File: src/rtl/des_sign_ctrl.sv
// DES-CBC signing controller: chains message blocks through an external DES core,
// forwards ciphertexts to a serializer and hands the final partial block over separately.
module des_sign_ctrl #(
  parameter logic [63:0] IV    = 64'h0000_0000_0000_0000,
  parameter int unsigned CNT_W = 16
) (
  input  logic             clk,
  input  logic             rst,
  input  logic             clk_en,
  input  logic [63:0]      blk_in,
  input  logic             blk_valid,
  input  logic             blk_last,
  input  logic [5:0]       blk_size,
  output logic             blk_ready,
  output logic [63:0]      des_data,
  output logic             des_start,
  input  logic             des_busy,
  input  logic [63:0]      des_out,
  output logic [63:0]      ser_des_in,
  output logic             ser_des_wr,
  output logic [63:0]      last_in,
  output logic [5:0]       last_size,
  output logic             last_filled,
  input  logic             last_ack,
  output logic             done,
  output logic [CNT_W-1:0] blk_cnt
);

  localparam int unsigned BLK_W  = 64;
  localparam int unsigned SIZE_W = 6;
  localparam logic [CNT_W-1:0] CNT_MAX = {CNT_W{1'b1}};

  typedef enum logic [2:0] {
    S_IDLE  = 3'd0,
    S_START = 3'd1,
    S_ARM   = 3'd2,
    S_WAIT  = 3'd3,
    S_EMIT  = 3'd4,
    S_LASTW = 3'd5,
    S_FIN   = 3'd6
  } state_t;

  state_t             state, state_nxt;
  logic [BLK_W-1:0]   chain;
  logic               accept;

  assign blk_ready = (state == S_IDLE) & clk_en;
  assign accept    = blk_valid & blk_ready;

  // State register; clk_en freezes the FSM in place.
  always_ff @(posedge clk) begin
    if (rst) begin
      state <= S_IDLE;
    end else if (clk_en) begin
      state <= state_nxt;
    end
  end

  // Next state and single-cycle strobes; strobes are suppressed while frozen or in reset.
  always_comb begin
    state_nxt  = state;
    des_start  = 1'b0;
    ser_des_wr = 1'b0;
    done       = 1'b0;
    case (state)
      S_IDLE: begin
        if (accept) begin
          state_nxt = blk_last ? S_LASTW : S_START;
        end
      end
      S_START: begin
        des_start = clk_en & ~rst;
        state_nxt = S_ARM;
      end
      S_ARM: begin
        if (des_busy) begin
          state_nxt = S_WAIT;
        end
      end
      S_WAIT: begin
        if (!des_busy) begin
          state_nxt = S_EMIT;
        end
      end
      S_EMIT: begin
        ser_des_wr = clk_en & ~rst;
        state_nxt  = S_IDLE;
      end
      S_LASTW: begin
        if (last_ack) begin
          state_nxt = S_FIN;
        end
      end
      S_FIN: begin
        done      = clk_en & ~rst;
        state_nxt = S_IDLE;
      end
      default: state_nxt = S_IDLE;
    endcase
  end

  // Datapath. The DES result is captured as busy falls so that ser_des_in is
  // already valid during the ser_des_wr cycle.
  always_ff @(posedge clk) begin
    if (rst) begin
      des_data    <= '0;
      ser_des_in  <= '0;
      last_in     <= '0;
      last_size   <= SIZE_W'(0);
      last_filled <= 1'b0;
      chain       <= IV;
      blk_cnt     <= '0;
    end else if (clk_en) begin
      case (state)
        S_IDLE: begin
          if (accept) begin
            if (blk_last) begin
              last_in     <= blk_in;
              last_size   <= blk_size;
              last_filled <= 1'b1;
            end else begin
              des_data <= blk_in ^ chain;
            end
          end
        end
        S_WAIT: begin
          if (!des_busy) begin
            ser_des_in <= des_out;
            chain      <= des_out;
          end
        end
        S_EMIT: begin
          if (blk_cnt != CNT_MAX) begin
            blk_cnt <= blk_cnt + CNT_W'(1);
          end
        end
        S_LASTW: begin
          if (last_ack) begin
            last_filled <= 1'b0;
          end
        end
        S_FIN: begin
          chain   <= IV;
          blk_cnt <= '0;
        end
        default: ;
      endcase
    end
  end

endmodule

File: config.mk
export PLATFORM = asap7
export DESIGN_NAME = des_sign_ctrl
export DESIGN_NICKNAME = d
export VERILOG_FILES = /design/src/rtl/des_sign_ctrl.sv
export SDC_FILE = /design/constraint.sdc
export NUM_CORES = 1
export LEC_CHECK = 0
export BUFFER_PORTS_ARGS = -buffer_cell BUFx2_ASAP7_75t_R
export CAP_MARGIN = 20
export CORE_MARGIN = 1.5
export CORE_UTILIZATION = 40
export CORNER = WC
export CTS_CLUSTER_DIAMETER = 8
export CTS_CLUSTER_SIZE = 8
export DETAILED_ROUTE_END_ITERATION = 6
export PLACE_DENSITY_LB_ADDON = 0.1
export SYNTH_ARGS = -nofsm -noshare
export SYNTH_HDL_FRONTEND = slang
export SYNTH_SLANG_ARGS = --single-unit
export TNS_END_PERCENT = 20
File: constraint.sdc
# times in ps, capacitances in fF
create_clock -name clk -period 490 [get_ports clk]
set_clock_uncertainty 5 [all_clocks]
set_input_delay 49 -clock clk [delete_from_list [all_inputs] [get_ports clk]]
set_output_delay 49 -clock clk [all_outputs]
set_load 2 [all_outputs]
==> results of run 1 <==
==> layer usage <==
metal  track usage  wire [um]
M7               0          0
M6               0          0
M4         0.03893        520
M3          0.1707       2172
M5         0.03244        251
M2          0.2095       1990
==> sequential cells by signal, indices dropped and copies added (netlist names) <==
| signal | flops |
|---|---|
| ser_des_in | 64 |
| blk_cnt | 16 |
| des_data | 64 |
| last_in | 64 |
| last_size | 6 |
| state | 3 |
| chain | 64 |
| last_filled | 1 |
==> cell type report <==
class | instances | area [sq um] | area share
Clock buffer | 41 | 12.42 | 0.05190
Clock inverter | 1 | 0.1021 | 0.0004264
Inverter | 289 | 12.71 | 0.05312
Multi-Input combinational cell | 693 | 76.85 | 0.3211
Sequential cell | 282 | 82.23 | 0.3436
Tap cell | 162 | 4.724 | 0.01974
Timing Repair Buffer | 672 | 50.29 | 0.2101
==> cell usage after synthesis (all sizes together), types with 2 or more instances <==
| master | n |
|---|---|
| OA211 | 205 |
| INV | 289 |
| XNOR2 | 66 |
| OR5 | 6 |
| AOI211 | 2 |
| OAI21 | 6 |
| OR2 | 5 |
| AND4 | 5 |
| OR4 | 7 |
| DFFHQN | 282 |
| AND5 | 4 |
| OAI22 | 64 |
| OR3 | 9 |
| OA21 | 5 |
| AOI21 | 4 |
| AO32 | 2 |
| AO21 | 77 |
| BUF | 305 |
| AND2 | 72 |
| NAND2 | 133 |
| AO31 | 3 |
| NOR2 | 4 |
| AND3 | 13 |
==> where the power goes <==
| group | switching (uW) | leakage [uW] | internal [uW] |
|---|---|---|---|
| Sequential | 9.36 | 0.723 | 572 |
| Clock | 224 | 0.273 | 418 |
| Combinational | 88.9 | 2.46 | 98.8 |
| Total | 322 | 3.46 | 1090 |
==> stage by stage <==
stage               hold slack (ps)    util  TNS, ps  cell area [sq um]
global route                 0.1798  0.4943   -16.88              239.3
CTS                          0.1166  0.4941        0              239.3
finish                        5.554  0.4943        0              239.3
global placement              73.07  0.4270        0              206.8
floorplan                     35.32       -        0              196.7
detailed placement            73.33  0.4270        0              206.8
==> final timing paths <==
path                                              from                         to  slack (ps)  cells past startpoint
worst max-delay path             state[1]$_SDFFE_PP0P_  des_data[33]$_SDFFE_PP0P_          15                      6
worst min-delay path                       des_out[26]     chain[26]$_SDFFE_PP0P_           6                      5
worst max register to register   state[1]$_SDFFE_PP0P_  des_data[33]$_SDFFE_PP0P_          15                      6
worst min register to register  chain[16]$_SDFFE_PP0P_     chain[16]$_SDFFE_PP0P_         103                      2
==> cells by family after synthesis <==
logic type,share of synthesized area
buf+inv,0.1911
compound gates,0.2183
flops,0.4181
simple gates,0.1186
xor+xnor,0.05382
==> repair_timing <==
| action | 4_1_cts | 5_1_grt |
|---|---|---|
| endpoints found under the setup margin | 1 | 3 |
| endpoints found under the hold margin | 199 | 1 |
| hold buffers | 271 | 1 |
| gates cloned | 1 | 0 |
| resized for setup | 4 | 0 |
| pin swaps | 0 | 0 |
==> worst max-delay path: cells and delay by family (launching register included) <==
family	cells	cell delay (ps)
simple gates	3	173
flops	1	108
compound gates	1	45
buf+inv	2	72
==> flow_metrics.py, run 1 <==
metrics = {
    "run_status": {
        "status": "finished, final reports clean",
    },
    "global_routing": {
        "grt_pass1_vias": 13660,
        "grt_max_degree": 61,
        "overflow": 0,
        "grt_pass1_wl_um": 7534,
        "grt.total_usage": 0.09168,
    },
    "logic_synthesis": {
        "synth-async-reset-ratio": 0,
        "ys_seq_area_frac": 0.4181,
        "synth.distinct_cells": 32,
        "synth.net_count": 1710,
        "synth_area_sq_um": 196.7,
        "synthCells": 1569,
        "ys_seq_elements": 282,
        "ys.flop_type": "DFFHQNx1",
        "yosysWarnings": 1,
        "synthTopCellsByArea": "DFFHQNx1 42%, OA211x2 12%, BUFx2 8.2%",
        "synth.avg_cell_area_sq_um": 0.1253,
        "synth.top_cell.area_share": 0.4181,
        "synth_area_leader_cell": "DFFHQNx1",
    },
    "floorplan": {
        "core_sq_um": 484.2,
        "die_area_sq_um": 633.7,
        "rows": 81,
        "fp.dieH_um": 25.17,
        "io_pins": 360,
        "dieWidth_um": 25.17,
        "start_util": 0.4062,
    },
    "route": {
        "drt_wl_total_um": 4934,
        "wl_per_cell_um": 2.306,
        "drt.antenna.violating_nets": 0,
        "via_count": 14310,
        "drt_iter0_markers": 263,
        "drcViolationCount": 0,
        "dr.pass1.iters": 4,
        "via_per_inst": 6.686,
    },
    "critical_path": {
        "start_kind": "register",
        "cp.arrival_ps": 569,
        "slowest_stage": "DFFHQNx1",
        "worstPathMaxFanout": 60,
        "crit_path_max_incr_delay_ps": 108,
        "worst-setup-path-type": "register to register",
        "crit_required_ps": 583,
        "worstPathCellList": "AND4x1, INVx2, OR3x1, BUFx6f, NAND2x1, OA211x2",
        "end_kind": "register",
    },
    "placement": {
        "place.gp.congestion": 0.5501,
        "port_buffers": 359,
        "place_ws_ps": 40.92,
        "placed_cells_incl_taps": 1825,
        "dp_hpwl_um": 3359,
    },
    "worst_hold_path": {
        "hold_class": "input pin to register",
    },
    "power_and_ir_drop": {
        "total_power_uw": 1415,
        "ir_drop_mv": 2.288,
        "p_per_area_nw_per_um2": 5911,
        "p_leak_uw": 3.459,
    },
    "layout": {
        "layoutNonFillerInstCount": 2140,
        "area_delta_synth_final_pct": 21.69,
        "post_route_cells_drive_above_1_share": 0.5450,
        "final_common_cell": "BUFx2",
        "n_antenna_cell": 0,
        "final_nets": 2120,
        "layout_common_cells": "648 x BUFx2, 286 x INVx1, 282 x DFFHQNx1, 205 x OA211x2, 133 x NAND2x1",
        "fillers": 2508,
    },
    "clocking": {
        "root_buffer": "BUFx8",
        "cts_tree": "built",
        "h-tree-depth": 2,
        "clkTransAtPathRegs_ps": 14,
        "postCtsSetupRepairBufs": 0,
        "clock_sinks": 282,
        "ctsLongestPathBuffers": 3,
        "clkLatencyLatePin_ps": 128,
        "cts_buffers": 41,
    },
    "timing": {
        "min_period_ps": 475.2,
        "relSlewSlack": 0.4110,
        "max_freq_mhz": 2104,
        "slew_viol_final": 0,
        "tightestPinTransition_ps": 188.5,
        "fin_crit_sh": 0.9699,
        "setup_viol": 0,
        "setup_slack_ps": 14.77,
        "hold_violations": 0,
        "rsz0062_at_grt": "true",
    },
    "job": {
        "drv_cap": 0,
    },
}
Power figures use the tool's default switching activity.
==> inputs of run 2 (changes only) <==
--- a/config.mk
+++ b/config.mk
@@ -13,6 +13,7 @@
 export CTS_CLUSTER_DIAMETER = 8
 export CTS_CLUSTER_SIZE = 8
 export DETAILED_ROUTE_END_ITERATION = 6
+export GPL_TIMING_DRIVEN = 0
 export PLACE_DENSITY_LB_ADDON = 0.1
 export SYNTH_ARGS = -nofsm -noshare
 export SYNTH_HDL_FRONTEND = slang
==> flow_metrics.py, run 2 (synthesized netlist as in run 1, its figures left out) <==
metrics = {
    "run_status": {
        "status": "finished, final reports clean",
    },
    "layout": {
        "final_nets": 2316,
        "final_common_cell": "BUFx2",
        "layout_common_cells": "782 x BUFx2, 286 x INVx1, 282 x DFFHQNx1, 205 x OA211x2, 133 x NAND2x1",
        "n_antenna_cell": 0,
        "area_delta_synth_final_pct": 30.22,
        "fin_util": 0.5289,
        "fin_area_sq_um": 256.1,
        "post_route_cells_drive_above_1_share": 0.5874,
    },
    "critical_path": {
        "start_kind": "register",
        "critPathMostFrequentCell": "BUFx3",
        "end_kind": "register",
        "worstPathCellList": "BUFx3, BUFx8, AND3x1, OA211x2, BUFx3, BUFx2, OAI22x1, AND2x2",
        "timing.rr.start": "state[2]$_SDFFE_PP0P_",
        "crit_path_max_incr_delay_ps": 96,
        "startpoint": "state[2]$_SDFFE_PP0P_",
        "cp.arrival_ps": 577,
        "worst-setup-path-type": "register to register",
        "crit_required_ps": 589,
        "worstPathMaxFanout": 10,
        "slowest_stage": "DFFHQNx1",
    },
    "timing": {
        "rsz0062_at_grt": "true",
        "hold_violations": 0,
        "max_freq_mhz": 2091,
        "fin_crit_sh": 0.9758,
        "relSlewSlack": 0.5197,
        "setup_viol": 0,
        "tightestPinTransition_ps": 153.7,
        "slew_viol_final": 0,
        "min_period_ps": 478.1,
    },
    "power_and_ir_drop": {
        "p_per_area_nw_per_um2": 5776,
        "p_sw_uw": 337.0,
        "ir_drop_mv": 2.474,
        "p_seq_frac": 0.393,
        "p_leak_uw": 3.982,
        "clkPwrFrac": 0.463,
        "internal-power_uw": 1138,
        "p_comb_frac": 0.144,
        "swShare": 0.2278,
    },
    "worst_hold_path": {
        "hold_class": "input pin to register",
        "worstHoldStart": "des_out[61]",
    },
    "clocking": {
        "clock_sinks": 282,
        "ctsLongestPathBuffers": 3,
        "h-tree-depth": 2,
        "clkLatencyLatePin_ps": 132,
        "cts_buffers": 41,
        "clkTransAtPathRegs_ps": 15,
        "root_buffer": "BUFx8",
        "cts_tree": "built",
    },
    "route": {
        "via_count": 15300,
        "via_per_inst": 6.536,
        "drt_iter0_markers": 259,
        "dr.pass1.iters": 4,
        "drt_wl_total_um": 5419,
        "drcViolationCount": 0,
        "drt.antenna.violating_nets": 0,
        "wl_per_cell_um": 2.315,
    },
    "job": {
        "drv_cap": 0,
    },
    "floorplan": {
        "die_area_sq_um": 633.7,
        "fp.dieH_um": 25.17,
        "io_pins": 360,
        "start_util": 0.4062,
        "dieWidth_um": 25.17,
        "core_sq_um": 484.2,
        "rows": 81,
    },
    "global_routing": {
        "use_m3": 0.1870,
        "grt_pass1_wl_um": 8094,
        "grt.total_usage": 0.1006,
        "grt_pass1_vias": 14180,
        "overflow": 0,
        "grt.busiest_layer": "M2",
        "m2_usage": 0.2377,
        "m4_usage": 0.03633,
        "grt_max_degree": 11,
    },
    "placement": {
        "placed_cell_area_sq_um": 227.5,
        "place.gp.congestion": 0.5493,
        "dp_hpwl_um": 4035,
        "port_buffers": 358,
    },
}
-- run 2: changes by cell type in the layout (fill, tap and decap cells not counted), sizes merged --
cell / previous run / this run
BUF: 713 / 914
-- run 2: stage by stage --
step / worst slack [ps] / total power (uW) / TNS (ps) / std cells / hold slack [ps]
6_report: 11.85 / 1479 / 0 / 2341 / 3.905
5_1_grt: -1.882 / 1522 / -10.42 / 2341 / 0.6403
2_1_floorplan: 52.12 / 724.1 / 0 / 1569 / 35.32
3_3_place_gp: -20.02 / 785.3 / -1192 / 2089 / 68.21
4_1_cts: 4.452 / 1488 / 0 / 2335 / 0.05683
3_5_place_dp: -13.80 / 785.7 / -734.1 / 2089 / 67.96
-- run 2: layout make-up --
type | count | area [sq um]
plain buffers | 305 | 24.95
clock buffers | 46 | 13.46
clock inverters | 1 | 0.1458
fillers | 2573 | 228.1
inverters | 289 | 12.68
multi-input cells | 693 | 76.87
flip-flops and latches | 282 | 82.23
well taps | 162 | 4.724
repair buffers | 563 | 41.06
-- run 2: power groups by stage --
| stage | sequential (uW) | combinational, uW | clock [uW] |
|---|---|---|---|
| after floorplan | 594 | 130 | 0 |
| after global placement | 595 | 191 | 0 |
| after detailed placement | 595 | 191 | 0 |
| after CTS | 582 | 214 | 693 |
| after global routing | 582 | 224 | 715 |
| final | 582 | 213 | 685 |
-- run 2: final timing paths --
| path | end | slack (ps) | cells past startpoint |
|---|---|---|---|
| worst max-delay path | chain[34]$_SDFFE_PP0P_ | 12 | 8 |
| worst min-delay path | chain[61]$_SDFFE_PP0P_ | 4 | 5 |
| worst max register to register | chain[34]$_SDFFE_PP0P_ | 12 | 8 |
| worst min register to register | blk_cnt[4]$_SDFFE_PP0P_ | 96 | 2 |
-- run 2: routing by layer --
layer,share of wire,wire (um)
M3,0.44,2376
M2,0.42,2256
M4,0.095,514
M5,0.050,270
M7,0,0
M6,0,0
-- run 2: critical path, delay by kind of cell, from the launching register on --
family                 cells  cell delay [ps]
AND/OR/NAND/NOR            2               63
flip-flops                 1               96
buffers and inverters      4              200
AO/OA/AOI/OAI              2               78
-- run 2: what timing repair did --
action / CTS / global route
hold endpoints to repair: 199 / 2
gates resized for setup: 2 / 2
cloned: 0 / 0
endpoints found under the setup margin: 158 / 64
setup buffers: 2 / 4
pin swaps: 0 / 1
hold buffers: 197 / 2
==> inputs of run 3 (changes only) <==
--- a/config.mk
+++ b/config.mk
@@ -8,12 +8,13 @@
 export BUFFER_PORTS_ARGS = -buffer_cell BUFx2_ASAP7_75t_R
 export CAP_MARGIN = 20
 export CORE_MARGIN = 1.5
-export CORE_UTILIZATION = 40
+export CORE_UTILIZATION = 29
 export CORNER = WC
 export CTS_CLUSTER_DIAMETER = 8
 export CTS_CLUSTER_SIZE = 8
 export DETAILED_ROUTE_END_ITERATION = 6
 export GPL_TIMING_DRIVEN = 0
+export HOLD_SLACK_MARGIN = 12.0
 export PLACE_DENSITY_LB_ADDON = 0.1
 export SYNTH_ARGS = -nofsm -noshare
 export SYNTH_HDL_FRONTEND = slang
==> flow_metrics.py, run 3 (synthesized netlist as in run 1, its figures left out) <==
metrics = {
    "critical_path": {
        "rr_worst_depth": 8,
        "end_kind": "register",
        "worstPathMaxFanout": 10,
        "critPathCapture": "chain[31]$_SDFFE_PP0P_",
        "crit_required_ps": 589,
        "reg2reg_to": "chain[31]$_SDFFE_PP0P_",
        "worst-setup-path-type": "register to register",
        "reg2reg_slack_ps": 7,
        "cp.arrival_ps": 581,
        "timing.rr.start": "state[2]$_SDFFE_PP0P_",
        "startpoint": "state[2]$_SDFFE_PP0P_",
        "start_kind": "register",
    },
    "timing": {
        "holdWs_ps": 20.76,
        "max_freq_mhz": 2072,
        "slew_viol_final": 0,
        "setup_viol": 0,
        "rsz0062_at_grt": "true",
        "fin_crit_sh": 0.9849,
        "relSlewSlack": 0.6184,
        "tightestPinTransition_ps": 122.1,
        "hold_violations": 0,
        "min_period_ps": 482.6,
    },
    "route": {
        "wl_per_cell_um": 2.486,
        "drcViolationCount": 0,
        "drt_iter0_markers": 273,
        "via_count": 15460,
        "drt.antenna.violating_nets": 0,
        "drt_wl_total_um": 6085,
        "via_per_inst": 6.317,
        "dr.pass1.iters": 4,
    },
    "global_routing": {
        "m4_usage": 0.03523,
        "grt.busiest_layer": "M2",
        "grt_pass1_vias": 14590,
        "grt_pass1_wl_um": 8721,
        "grt.total_usage": 0.08438,
        "use_m3": 0.1561,
        "m2_usage": 0.2031,
        "overflow": 0,
        "grt_max_degree": 19,
    },
    "power_and_ir_drop": {
        "p_per_area_nw_per_um2": 5787,
        "ir_drop_mv": 2.678,
        "p_seq_frac": 0.386,
        "clkPwrFrac": 0.470,
        "internal-power_uw": 1157,
        "p_comb_frac": 0.145,
        "swShare": 0.2307,
        "p_sw_uw": 348.0,
        "p_leak_uw": 4.013,
    },
    "layout": {
        "layoutNonFillerInstCount": 2448,
        "area_delta_synth_final_pct": 32.57,
        "post_route_cells_drive_above_1_share": 0.5931,
        "fillers": 3474,
        "layout_common_cells": "809 x BUFx2, 285 x INVx1, 282 x DFFHQNx1, 205 x OA211x2, 133 x NAND2x1",
        "final_common_cell": "BUFx2",
        "final_nets": 2341,
        "seqCellArea_sq_um": 82.23,
        "multi_input_area_sq_um": 76.87,
        "n_antenna_cell": 0,
    },
    "clocking": {
        "cts_buffers": 42,
        "h-tree-depth": 2,
        "root_buffer": "BUFx8",
        "ctsLongestPathBuffers": 3,
        "clkTransAtPathRegs_ps": 15,
        "clock_sinks": 282,
        "cts_tree": "built",
        "clkLatencyLatePin_ps": 131,
    },
    "floorplan": {
        "die_area_sq_um": 843.4,
        "start_util": 0.2915,
        "rows": 96,
        "dieWidth_um": 29.04,
        "fp.dieH_um": 29.04,
        "core_sq_um": 674.6,
        "io_pins": 360,
    },
    "placement": {
        "dp_hpwl_um": 4522,
        "place.gp.congestion": 0.5517,
        "placed_cells_incl_taps": 2168,
        "port_buffers": 358,
    },
    "run_status": {
        "status": "finished, final reports clean",
    },
    "worst_hold_path": {
        "hold_class": "input pin to register",
    },
    "job": {
        "drv_cap": 0,
    },
}
==> run 3: cell types whose count changed in the layout (fill, tap and decap cells not counted) <==
| cell | before | now |
|---|---|---|
| BUFx2 | 782 | 809 |
| BUFx10 | 1 | 3 |
| BUFx3 | 62 | 61 |
| INVx1 | 286 | 285 |
| INVx2 | 3 | 4 |
==> run 3: worst min-delay path by stage <==
| stage | slack [ps] | start | cells past startpoint | end |
|---|---|---|---|---|
| 2_1_floorplan | 35 | rst | 1 | state[0]$_SDFFE_PP0P_ |
| 3_3_place_gp | 65 | rst | 2 | state[0]$_SDFFE_PP0P_ |
| 3_5_place_dp | 65 | rst | 2 | state[0]$_SDFFE_PP0P_ |
| 4_1_cts | 12 | des_out[47] | 4 | ser_des_in[47]$_SDFFE_PP0P_ |
| 5_1_grt | 12 | des_out[46] | 4 | ser_des_in[46]$_SDFFE_PP0P_ |
| 6_report | 21 | des_out[35] | 4 | ser_des_in[35]$_SDFFE_PP0P_ |
==> run 3: layer usage <==
metal  routed length (um)  part of all wire
M6                      0                 0
M5                    251             0.041
M3                   2625              0.43
M4                    573             0.094
M2                   2634              0.43
M7                      0                 0
==> run 3: area by class of cell <==
type,instances,area share
multi-input combinational,693,0.2948
clock inverter,1,0.0005592
tap,241,0.02695
inverter,289,0.04871
timing repair buffer,588,0.1645
sequential,282,0.3154
buffer,304,0.09535
clock buffer,50,0.05374
==> run 3: critical path: stages, from the launching register on <==
cell      delay (ps)
DFFHQNx1          92
BUFx2             46
BUFx8             44
AND3x1            26
OA211x2           48
BUFx3             50
BUFx2             70
OAI22x1           30
AND2x2            36
==> run 3: timing repair <==
item / CTS / global route
setup buffers: 1 / 3
endpoints found under the setup margin: 175 / 144
hold buffers: 216 / 10
resized for setup: 2 / 2
endpoints found under the hold margin: 202 / 10
==> run 3: stage by stage <==
step | power, uW | instance area [sq um] | util | setup WS, ps | setup TNS [ps]
after floorplan | 724.1 | 196.7 | - | 52.12 | 0
after global placement | 789.3 | 229.8 | 0.3406 | -27.72 | -1944
after detailed placement | 789.2 | 229.8 | 0.3406 | -23.22 | -1408
after CTS | 1522 | 259.7 | 0.3850 | 3.133 | 0
after global routing | 1555 | 260.7 | 0.3865 | -7.522 | -118.9
final | 1509 | 260.7 | 0.3865 | 7.418 | 0
==> run 3: power groups by stage <==
stage	Clock [uW]	Combinational [uW]	Sequential [uW]
after floorplan	0	130	594
after global placement	0	195	595
after detailed placement	0	194	595
after CTS	721	219	582
after global routing	742	231	582
final	709	218	582
